### src/rtl/in_unit_pkg.sv
// in_unit_pkg: shared ROB/CDB types and defaults for the IN-instruction input path.
package in_unit_pkg;
  localparam int ROB_WIDTH = 4;
  localparam int IN_FIFO_DEPTH = 16;
  typedef struct packed {
    logic valid;
    logic [ROB_WIDTH-1:0] tag;
    logic [31:0] data;
  } cdb_t;
  typedef struct packed {
    logic done;
    logic [ROB_WIDTH-1:0] tag;
  } in_entry_t;
endpackage

### src/rtl/in_fifo.sv
// in_fifo: receive byte FIFO with pop at head and peek at any offset from the head.
module in_fifo import in_unit_pkg::*; #(
  parameter int DEPTH = IN_FIFO_DEPTH,
  parameter int AW = $clog2(DEPTH)
) (
  input  logic clk,
  input  logic reset_n,
  input  logic push,
  input  logic pop,
  input  logic [7:0] din,
  input  logic [AW-1:0] offset,
  output logic [7:0] peek,
  output logic [AW:0] count,
  output logic full
);
  logic [7:0] mem [DEPTH];
  logic [AW-1:0] head, tail;
  always_ff @(posedge clk) if (push) mem[tail] <= din;
  always_ff @(posedge clk or negedge reset_n)
    if (!reset_n) begin
      head <= '0;
      tail <= '0;
      count <= '0;
    end else begin
      if (push) tail <= tail + 1'b1;
      if (pop) head <= head + 1'b1;
      count <= count + (AW+1)'(push) - (AW+1)'(pop);
    end
  assign peek = mem[head + offset];
  // depth is a power of two, so the count MSB alone marks full
  assign full = count[AW];
endmodule

### src/rtl/in_unit.sv
// in_unit: buffers receiver bytes and feeds them in program order to pending IN instructions.
// Define IN_DROP_COUNT_EN to drop overflow bytes (counted in drop_count) instead of backpressuring.
module in_unit import in_unit_pkg::*; #(
  parameter int N_ENTRY = 4,
  parameter int FIFO_DEPTH = IN_FIFO_DEPTH
) (
  input  logic clk,
  input  logic reset_n,
  input  logic flush,
  input  logic receiver_valid,
  input  logic [7:0] receiver_out,
  output logic receiver_ready,
  input  logic issue_valid,
  output logic issue_ready,
  input  logic [ROB_WIDTH-1:0] issue_tag,
  output logic cdb_valid,
  input  logic cdb_ready,
  output logic result_valid,
  output logic [ROB_WIDTH-1:0] result_tag,
  output logic [31:0] result_data,
  input  logic commit_valid,
  output logic commit_ready
`ifdef IN_DROP_COUNT_EN
  ,
  output logic [15:0] drop_count
`endif
);
  localparam int FW = $clog2(FIFO_DEPTH);
  localparam int PW = $clog2(N_ENTRY + 1);
  localparam int SW = $clog2(N_ENTRY);
  in_entry_t pend [N_ENTRY];
  in_entry_t pend_nxt [N_ENTRY];
  logic [PW-1:0] pend_count, count_nxt;
  logic [FW:0] fifo_count;
  logic [7:0] peek;
  logic full, commit, push, issue, bcast, hit;
  logic [SW-1:0] sel, ins;
  cdb_t res;
  assign commit_ready = pend_count != '0 && pend[0].done;
  assign commit = commit_valid && commit_ready;
  assign push = receiver_valid && (!full || commit);
  assign issue_ready = commit || pend_count < PW'(N_ENTRY);
  assign issue = issue_valid && issue_ready && !flush;
  assign bcast = hit && cdb_ready && !flush;
  assign ins = SW'(commit ? pend_count - 1'b1 : pend_count);
  in_fifo #(.DEPTH(FIFO_DEPTH)) u_fifo (
    .clk, .reset_n, .push, .pop(commit), .din(receiver_out),
    .offset(FW'(sel)), .peek, .count(fifo_count), .full
  );
  // entry j is bound to the byte j places behind the FIFO head
  always_comb begin
    hit = 1'b0;
    sel = '0;
    for (int j = N_ENTRY - 1; j >= 0; j--)
      if (PW'(j) < pend_count && !pend[j].done && (FW+1)'(j) < fifo_count) begin
        hit = 1'b1;
        sel = SW'(j);
      end
  end
  assign res = {hit, pend[sel].tag, 24'b0, peek};
  assign cdb_valid = hit;
  assign result_valid = res.valid;
  assign result_tag = res.tag;
  assign result_data = res.data;
  always_comb begin
    pend_nxt = pend;
    if (bcast) pend_nxt[sel].done = 1'b1;
    if (commit) begin
      for (int k = 0; k < N_ENTRY - 1; k++) pend_nxt[k] = pend_nxt[k + 1];
      pend_nxt[N_ENTRY - 1] = '0;
    end
    if (issue) pend_nxt[ins] = '{done: 1'b0, tag: issue_tag};
    count_nxt = pend_count + PW'(issue) - PW'(commit);
  end
  always_ff @(posedge clk or negedge reset_n)
    if (!reset_n) begin
      pend_count <= '0;
      for (int k = 0; k < N_ENTRY; k++) pend[k] <= '0;
    end else if (flush) begin
      pend_count <= '0;
      for (int k = 0; k < N_ENTRY; k++) pend[k].done <= 1'b0;
    end else begin
      pend_count <= count_nxt;
      pend <= pend_nxt;
    end
`ifdef IN_DROP_COUNT_EN
  assign receiver_ready = 1'b1;
  always_ff @(posedge clk or negedge reset_n)
    if (!reset_n) drop_count <= '0;
    else if (receiver_valid && !push && drop_count != 16'hFFFF) drop_count <= drop_count + 1'b1;
`else
  assign receiver_ready = !full || commit;
`endif
endmodule
### config.mk
export PLATFORM = ihp-sg13g2
export DESIGN_NAME = in_unit
export DESIGN_NICKNAME = d
export VERILOG_FILES = /design/src/rtl/in_unit_pkg.sv /design/src/rtl/in_fifo.sv /design/src/rtl/in_unit.sv
export SDC_FILE = /design/constraint.sdc
export NUM_CORES = 1
export LEC_CHECK = 0
export ABC_AREA = 1
export BUFFER_PORTS_ARGS = -buffer_cell sg13g2_buf_4
export CORE_ASPECT_RATIO = 1.4
export CORE_MARGIN = 20
export CORE_UTILIZATION = 45
export DETAILED_ROUTE_END_ITERATION = 6
export GPL_TIMING_DRIVEN = 0
export PLACE_DENSITY = 0.61
export SYNTH_ARGS = -nofsm -noshare
export SYNTH_HDL_FRONTEND = slang
export SYNTH_SLANG_ARGS = --single-unit
### constraint.sdc
create_clock -name clk -period 2.2 [get_ports clk]
set_input_delay 0.33 -clock clk [delete_from_list [all_inputs] [get_ports clk]]
set_output_delay 0.33 -clock clk [all_outputs]
set_load 0.05 [all_outputs]
Yosys cells after proc, flatten, opt, wreduce, memory -nomap -nowiden
Memory sizes are Yosys's and may differ from the RTL's.
Cells that the tools add are included.
Word-level totals
  register bits after elaboration: 36
  bits in writable memories: 128
  input port bits: 19
  output and inout port bits: 41
  logic and storage cells: 90
  memories: 1
Operators by class
  $add $sub $neg: 8
  magnitude comparators: 13
  multiplexer cells: 28
  bitwise logic cells: 2
  reductions and logical operators: 26
Memories
  u_fifo.mem: words 16, width 8, rd ports 1, clocked after Yosys merged registers in 0, wr ports 1, RTL line in_fifo.sv:16  | logic [7:0] mem [DEPTH];
Operators by type and width (number)
  20-bit 2-to-1 mux: 3
  20-bit bitwise mux: 2
  5-bit demux with 2-bit select: 2
  1-bit logical AND: 17
  5-bit binary-select mux with 2-bit select: 1
  1-bit by 5-bit < comparator with 1-bit output, first input constant: 2
  2-bit by 5-bit < comparator with 1-bit output, first input constant: 2
  1-bit 2-to-1 mux: 10
  2-bit 2-to-1 mux: 5
  5-bit 2-to-1 mux: 2
  4-bit by 1-bit adder with 4-bit output, second input constant: 2
  4-bit 2-to-1 mux: 2
  3-bit >= comparator, second input constant: 2
  1-bit zero test: 6
  1-bit by 3-bit < comparator with 1-bit output, first input constant: 2
  2-bit by 3-bit < comparator with 1-bit output, first input constant: 2
  3-bit by 1-bit < comparator with 1-bit output, second input constant: 2
  2-bit NOT with 3-bit output: 2
  5-bit by 1-bit adder with 5-bit output: 1
  5-bit by 1-bit subtractor with 5-bit output: 1
  4-bit by 2-bit adder with 4-bit output: 1
  3-bit by 1-bit adder with 3-bit output: 1
  3-bit < comparator, second input constant: 1
  3-bit 2-to-1 mux: 1
  other kinds (4): 5

Logic depth before layout (Yosys ltp)
Gate-level depths: netlist of run 1.
  depth after elaboration: 18
  mapped depth: 19
  depth with buffers taken out: 16

Modules after synthesis
A second synthesis of run 1 with hierarchy kept.
Second synthesis, totals
  cells, all modules: 1205
  area total of the unflattened synthesis: 16434.7 um2
Modules (own cells, without submodules)
  in_fifo: instances 1, cells an instance 918, area an instance 13158.0 um2, sequential area each 6907.4 um2
  in_unit: instances 1, cells an instance 287, area an instance 3276.7 um2, sequential area each 1126.7 um2

Least setup slack after synthesis of run 1
Ideal clock, no wire load.
  path type: register to register
  start: register pend_count[1]
  end: register pend[10] (netlist bit)
  library setup time: 0.122 ns
  data arrival time: 1.808 ns
  data required time: 2.078 ns
  slack: 0.270 ns
  stages on the path, launching flop included: 14
  path buffers: 2
  clock period less this slack: 1.930 ns
  path through: dfrbpq_1 > buf_8 > nor2_2 > a21oi_1 > nand2_2 > inv_2 > nor2_1 > inv_1 > nand2_1 > nor2_1 > nand2_1 > buf_4 > a21oi_2 > mux2_1
Between the ends
  elaborated cells on any way between the ends: 44
  classes of those cells: add/sub (1); order compare (7); mux (17); bitwise (2); reduce/logical (17)
RTL lines
  start, declared: RTL line in_unit.sv:33  | logic [PW-1:0] pend_count, count_nxt;
  start signal, assigned: RTL line in_unit.sv:83  | pend_count <= count_nxt;
  3-bit nonzero test: RTL line in_unit.sv:39  | assign commit_ready = pend_count != '0 && pend[0].done;
  1-bit logical AND: RTL line in_unit.sv:39
  net commit_ready: RTL line in_unit.sv:22  | output logic commit_ready
  1-bit logical AND: RTL line in_unit.sv:40  | assign commit = commit_valid && commit_ready;
  1-bit logical OR: RTL line in_unit.sv:42  | assign issue_ready = commit || pend_count < PW'(N_ENTRY);
  net issue_ready: RTL line in_unit.sv:14  | output logic issue_ready,
  1-bit logical AND (2 in a row): RTL line in_unit.sv:43  | assign issue = issue_valid && issue_ready && !flush;
  20-bit 2-to-1 mux: RTL line in_unit.sv:72  | if (issue) pend_nxt[ins] = '{done: 1'b0, tag: issue_tag};
  end signal, assigned: RTL line in_unit.sv:84  | pend <= pend_nxt;
  end, declared: RTL line in_unit.sv:31  | in_entry_t pend [N_ENTRY];
The timed path passes the listed nets, and every way through them passes these cells.
A chain may end at the register's enable or synchronous reset.

Final worst setup path of run 1
  start: register u_fifo.count[4]
  end: output result_data[7]
Between the ends
  word-level cells in the longest chain between the ends: 8
  elaborated cells on any way between the ends: 14
  classes of those cells: add/sub (1); order compare (4); mux (4); reduce/logical (4); memory (1)
Ends and longest elaborated chain
  start, declared: RTL line in_fifo.sv:13  | output logic [AW:0] count,
  start signal, assigned: RTL line in_fifo.sv:27  | count <= count + (AW+1)'(push) - (AW+1)'(pop);
  2-bit by 5-bit < comparator with 1-bit output: RTL line in_unit.sv:55  | if (PW'(j) < pend_count && !pend[j].done && (FW+1)'(j) < fifo_count) begin
  1-bit logical AND: RTL line in_unit.sv:55
  2-bit 2-to-1 mux (3 in a row): RTL line in_unit.sv:55
  2-bit 2-to-1 mux (*): RTL line in_unit.sv:55
  4-bit by 2-bit adder with 4-bit output (*): RTL line in_fifo.sv:29  | assign peek = mem[head + offset];
  memory read 16 x 8 bit (*)
  end, declared: RTL line in_unit.sv:20  | output logic [31:0] result_data,
Every way passes the cells marked *; elsewhere a longest branch is shown, timed or not.

==> impl_metrics.json, run 1 <==
{
  "endpoint_kind": "output port",
  "grt_util_all_layers_pct": 9.68,
  "synthCells": 1058,
  "vias": 8082,
  "drive_above_1_share_pct": 18.8,
  "placed_area_um2": 18000,
  "tightest_slew_ns": 0.381,
  "dominantRegCellSynth": "dfrbpq_1",
  "ys_ff_latch": 164,
  "max_freq_mhz": 396,
  "yosysMostFrequentCell": "nand2_1",
  "gp_congestion": 0.487,
  "critPathLaunchType": "flip-flop",
  "routedWlPerCell_um": 26.8,
  "startpoint": "u_fifo.count[4]$_DFF_PN0_",
  "pre_cts_ws_ns": -0.671,
  "core_area_um2": 34700,
  "root_buffer": "buf_8",
  "cts_inserted_buffers": 49,
  "vias_per_cell": 5.81,
  "detail-route-antenna-nets": 0,
  "grt_max_degree": 17,
  "drtPass1Iterations": 5,
  "drt-total-wl_um": 37300,
  "cts.sinks": 164,
  "grt-ovfl-total": 0,
  "yosysTopAreaCellShare_pct": 50.4,
  "port_buffers": 34,
  "drc": 0,
  "die_area_um2": 52300,
  "fp.dieW_um": 199,
  "synth_commonest_cells": "nand2_1, o21ai_1, dfrbpq_1, a21oi_1",
  "holdBufCountCts": 0,
  "avgSynthCellArea_um2": 15.1,
  "postLayoutCellArea_um2": 20600,
  "path_class": "flip-flop to output port",
  "fin_util_pct": 59.2,
  "nWellTaps": 0,
  "drv_cap": 0,
  "p_leak_nw": 1010,
  "synth_area_leaders": "dfrbpq_1, nand2_1, o21ai_1",
  "arrival_ns": 2.19,
  "period_share_pct": 115,
  "grt_pass1_vias": 7982,
  "synth_top_area_cell": "dfrbpq_1",
  "hold_start": "flush",
  "yosys_warnings": 1,
  "path_max_fanout": 4,
  "areaGrowthSynthToFinish_pct": 29.1,
  "clk_pin_slew_ns": 0.03,
  "drv_fanout": 1,
  "htree_levels": 5,
  "slew_headroom_pct": 84.8,
  "worstPathRequired_ns": 1.87,
  "rr_startpoint": "pend_count[1]$_DFF_PN0_",
  "power.density_nw_per_um2": 629,
  "cts_tree": "done",
  "netlist_area_um2": 15900,
  "grt_pass1_wl_um": 56500,
  "rows": 58,
  "violations": "fanout limit, setup timing",
  "hold_class": "primary input to flip-flop",
  "finalCriticalPeriod_ns": 2.52,
  "finalHoldViolCount": 0,
  "reg2reg_slack_ns": 0.22,
  "final_max_slew_viol_count": 0,
  "clkLatencyLatePin_ns": 0.37,
  "boundaryPins": 60,
  "place_hpwl_um": 28800,
  "nNetsFinal": 1407,
  "setup_slack_ns": -0.325,
  "vdd_drop_max_mv": 6.63,
  "skew_ns": 0.00281,
  "diodes": 0,
  "initial_core_util_pct": 45.9,
  "finalSetupViolations": 8,
  "dr.first_iter.drc_count": 484,
  "die_h_um": 263,
  "ys_types": 31,
  "synth-seq-area-share_pct": 50.4,
  "status": "finished, violations left",
  "rsz0062_at_grt": "yes",
  "cts_buffer_depth": 3,
  "antenna_found_initial": 0
}
final cells by class:
cell class | count | area [um2]
Buffer | 84 | 974
Sequential cell | 164 | 8040
Tie cell | 152 | 1100
Clock buffer | 49 | 1500
Fill cell | 1929 | 14200
Clock inverter | 4 | 21.8
Inverter | 55 | 321
Timing Repair Buffer | 133 | 1760
Multi-Input combinational cell | 749 | 6830
worst paths after layout:
check | end | cells after the start
max | result_data[7] | 20
min | pend_count[2]$_DFF_PN0_ | 2
max reg2reg | pend[15]$_DFFE_PN0N_ | 15
min reg2reg | u_fifo.mem[15][1]$_DFFE_PP_ | 2
max in group asynchronous | pend[6]$_DFFE_PN0N_ | 4
min in group asynchronous | pend[7]$_DFFE_PN0N_ | 2
logic make-up (layout without fill, tap and decap cells):
kind of cell	Yosys count	count (layout)	share of synthesized area [%]
AO/OA/AOI/OAI	251	251	14.5
XOR/XNOR	18	18	1.64
buffers and inverters	143	325	7.63
flip-flops	164	164	50.4
multiplexers	12	12	1.37
other	2	152	0.0911
AND/OR/NAND/NOR	468	468	24.3
flip-flops by register name, summed over array words and instances (netlist names):
signal / cells
u_fifo.tail: 4
u_fifo.count: 5
pend_count: 3
u_fifo.head: 4
pend: 20
u_fifo.mem: 128
metal layers:
| layer | vias up | track usage [%] | wire length, um |
|---|---|---|---|
| Metal1 | 4097 | - | - |
| Metal2 | 3682 | 26.7 | 20500 |
| Metal3 | 301 | 13.1 | 14300 |
| Metal4 | 2 | 0.431 | 2400 |
| Metal5 | - | 0 | 21 |
power by group:
group | switching, W | internal, W | total, W
combinational | 0.00213 | 0.00170 | 0.00383
clock | 0.000990 | 0.00216 | 0.00315
sequential | 0.000367 | 0.00557 | 0.00594
total | 0.00349 | 0.00943 | 0.0129
worst max-delay path, stage by stage (launching register included):
cell	delay (ns)
dfrbpq_2	0.18
nor2_2	0.08
nand3_1	0.12
nand2_2	0.07
nand2_2	0.06
nand2_2	0.04
nand3_1	0.08
buf_4	0.10
buf_8	0.07
o21ai_1	0.16
nand2_2	0.10
nand2_2	0.08
buf_16	0.09
buf_16	0.07
buf_1	0.08
nand2_2	0.06
nand3_1	0.07
nand2_1	0.08
nand2_2	0.04
nand2_2	0.08
buf_8	0.11
per-stage QoR:
step	instances	hold slack [ns]	setup TNS, ns	power, W
final	1390	0.138	-2.36	0.0129
after global routing	1390	0.124	-3.80	0.0135
after CTS	1384	0.130	-2.44	0.0129
after detailed placement	1305	0.279	-5.14	0.00916
after global placement	1242	0.276	-0.0306	0.00898
after floorplan	1208	0.266	0	0.00806
placed cells by master, fill, tap and decap left out, types with 4 or more instances in the layout:
cell | synthesis | routed
a21oi_1 | 80 | 67
nor2b_1 | 67 | 63
inv_2 | 4 | 6
mux2_1 | 12 | 12
nand2_1 | 248 | 228
inv_1 | 50 | 51
xor2_1 | 6 | 6
o21ai_1 | 165 | 165
nor2_2 | 5 | 7
tielo | 1 | 24
buf_2 | 31 | 30
a21oi_2 | 3 | 16
xnor2_1 | 12 | 12
buf_1 | 40 | 112
nand2_2 | 42 | 62
dfrbpq_2 | 0 | 4
buf_16 | 1 | 26
nor3_2 | 4 | 4
nand3_1 | 67 | 67
dfrbpq_1 | 164 | 160
tiehi | 1 | 128
nor2b_2 | 1 | 5
buf_8 | 6 | 61
nor2_1 | 25 | 23
buf_4 | 10 | 37
repair_timing:
item	CTS	global route
cloned	0	0
setup buffers	30	7
hold endpoints to repair	0	0
gates resized for setup	129	12
endpoints found under the setup margin	8	8
pin swaps	32	25
Note: power is estimated with default switching activity, not from simulation.
==> run 2: changes to the inputs <==
--- a/config.mk
+++ b/config.mk
@@ -9,10 +9,10 @@
 export BUFFER_PORTS_ARGS = -buffer_cell sg13g2_buf_4
 export CORE_ASPECT_RATIO = 1.4
 export CORE_MARGIN = 20
-export CORE_UTILIZATION = 45
+export CORE_UTILIZATION = 40
 export DETAILED_ROUTE_END_ITERATION = 6
 export GPL_TIMING_DRIVEN = 0
-export PLACE_DENSITY = 0.61
+export PLACE_DENSITY = 0.55
 export SYNTH_ARGS = -nofsm -noshare
 export SYNTH_HDL_FRONTEND = slang
 export SYNTH_SLANG_ARGS = --single-unit
==> impl_metrics.json, run 2 (same netlist as run 1, synthesis figures left out) <==
{
  "path_max_fanout": 8,
  "endpoint_kind": "output port",
  "power.density_nw_per_um2": 625,
  "rr_startpoint": "pend_count[0]$_DFF_PN0_",
  "wl_metal4_um": 1260,
  "die_area_um2": 57600,
  "initial_core_util_pct": 41.0,
  "drv_fanout": 1,
  "min_to": "pend_count[2]$_DFF_PN0_",
  "cts_buffer_depth": 3,
  "root_buffer": "buf_8",
  "hold_depth": 2,
  "skew_ns": 0.0104,
  "tightest_slew_ns": 0.460,
  "largest_reg_flops": 128,
  "detail-route-antenna-nets": 0,
  "fp.dieW_um": 209,
  "boundaryPins": 60,
  "top_layer": "Metal5",
  "routedWlPerCell_um": 26.9,
  "reg2reg_slack_ns": 0.25,
  "path_class": "flip-flop to output port",
  "max_freq_mhz": 392,
  "cts.sinks": 164,
  "vias_per_cell": 5.62,
  "metal2Wirelength_um": 21100,
  "finalHoldViolCount": 0,
  "grt_max_degree": 17,
  "nWellTaps": 0,
  "wl_metal3_um": 15000,
  "final_max_slew_viol_count": 0,
  "setup_slack_ns": -0.349,
  "hold_start": "flush",
  "arrival_ns": 2.22,
  "nNetsFinal": 1410,
  "slew_headroom_pct": 81.7,
  "antenna_found_initial": 0,
  "clkLatencyLatePin_ns": 0.37,
  "status": "finished, violations left",
  "finalCriticalPeriod_ns": 2.55,
  "dr.first_iter.drc_count": 360,
  "final_common_cell": "nand2_1",
  "gp_congestion": 0.474,
  "drt-total-wl_um": 37400,
  "vdd_drop_max_mv": 25.1,
  "reg2reg_to": "pend[10]$_DFFE_PN0N_",
  "vias": 7832,
  "htree_levels": 5,
  "holdBufCountCts": 0,
  "instances_no_fill": 1393,
  "rsz0062_at_grt": "yes",
  "dp.cells": 1304,
  "drc": 0,
  "violations": "fanout limit, setup timing",
  "areaGrowthSynthToFinish_pct": 29.7,
  "die_h_um": 276,
  "diodes": 0,
  "ff2ff_path_depth": 12,
  "grt_pass1_wl_um": 55500,
  "grt_util_all_layers_pct": 8.66,
  "critPathLaunchType": "flip-flop",
  "drv_cap": 0,
  "worstPathRequired_ns": 1.87,
  "reg_top3": "u_fifo.mem: 128 flops, pend: 20 flops, u_fifo.count: 5 flops",
  "clk_pin_slew_ns": 0.03,
  "place_hpwl_um": 28400,
  "grt_pass1_vias": 7829,
  "cts_tree": "done",
  "drtPass1Iterations": 4,
  "p_leak_nw": 1260,
  "port_buffers": 34,
  "top_register": "u_fifo.mem",
  "cts_inserted_buffers": 49,
  "hold_class": "primary input to flip-flop",
  "finalSetupViolations": 8,
  "drive_above_1_share_pct": 19.6,
  "grt-ovfl-total": 0,
  "rows": 61,
  "fin_tns_setup_ns": -2.53,
  "core_area_um2": 38800,
  "period_share_pct": 116,
  "layout_common_cells": "nand2_1, o21ai_1, dfrbpq_1"
}
## run 2: cell types whose count changed in the layout (fill, tap and decap cells not counted), moves of 2 or more
| cell | delta |
|---|---|
| nand2_2 | +3 |
| inv_4 | -2 |
| nor2b_2 | +8 |
| buf_4 | +2 |
| nand2_1 | -3 |
| buf_2 | +2 |
| nor2b_1 | -8 |
## run 2: critical path: stages, from the launching register on
cell and delay (ns):
dfrbpq_2 0.18, buf_8 0.07, nand2_2 0.03, nand3_1 0.12, nand2_2 0.08, buf_1 0.08
nand2b_1 0.11, nand2_2 0.08, nand2_1 0.09, a21oi_2 0.10, buf_2 0.09, nand2_2 0.08
nand2_2 0.06, buf_8 0.09, buf_8 0.07, buf_8 0.07, nand2_1 0.06, nand3_1 0.08
nand2_1 0.07, nand2_2 0.05, nand2_2 0.08, buf_8 0.11
## run 2: routing by layer
layer   GRT usage, %  up-vias
Metal4        0.0753        2
Metal3          12.5      160
Metal1             -     4084
Metal5             0        -
Metal2          23.0     3586
## run 2: final cells by class
class	count	area [um2]
fill	2279	18200
sequential	164	8040
multi-input combinational	749	6860
timing repair buffer	135	1840
clock buffer	49	1500
tie	152	1100
buffer	85	958
inverter	55	323
clock inverter	4	21.8
## run 2: where the power goes
group / switching (W) / internal [W]
Clock: 0.00101 / 0.00216
Sequential: 0.000356 / 0.00557
Combinational: 0.00211 / 0.00171
## run 2: how the worst max path moves through the flow
stage / from / end / slack (ns) / cells after the start
2_1_floorplan: pend_count[1]$_DFF_PN0_ / pend[10]$_DFFE_PN0N_ / 0.27 / 13
3_3_place_gp: u_fifo.count[2]$_DFF_PN0_ / result_data[7] / -0.03 / 16
3_5_place_dp: u_fifo.count[3]$_DFF_PN0_ / result_data[3] / -0.68 / 21
4_1_cts: u_fifo.count[3]$_DFF_PN0_ / result_data[7] / -0.39 / 21
5_1_grt: u_fifo.count[4]$_DFF_PN0_ / result_data[3] / -0.52 / 21
6_report: u_fifo.count[1]$_DFF_PN0_ / result_data[3] / -0.35 / 21
## run 2: per-stage QoR
stage               instance area (um2)  hold WS, ns  setup WS [ns]  utilization [%]  total power [W]
global route                      20700        0.119         -0.518             53.2           0.0135
finish                            20700        0.141         -0.349             53.2           0.0129
CTS                               20300        0.117         -0.390             52.4           0.0128
detailed placement                18000        0.280         -0.676             46.2          0.00915
global placement                  17500        0.275        -0.0350             45.1          0.00900
floorplan                         17000        0.266          0.270                -          0.00806
## run 2: what timing repair did
item                                    in CTS  in global routing
endpoints found under the setup margin       8                 12
setup buffers                               21                 19
pin swaps                                   27                 30
resized for setup                          118                 32
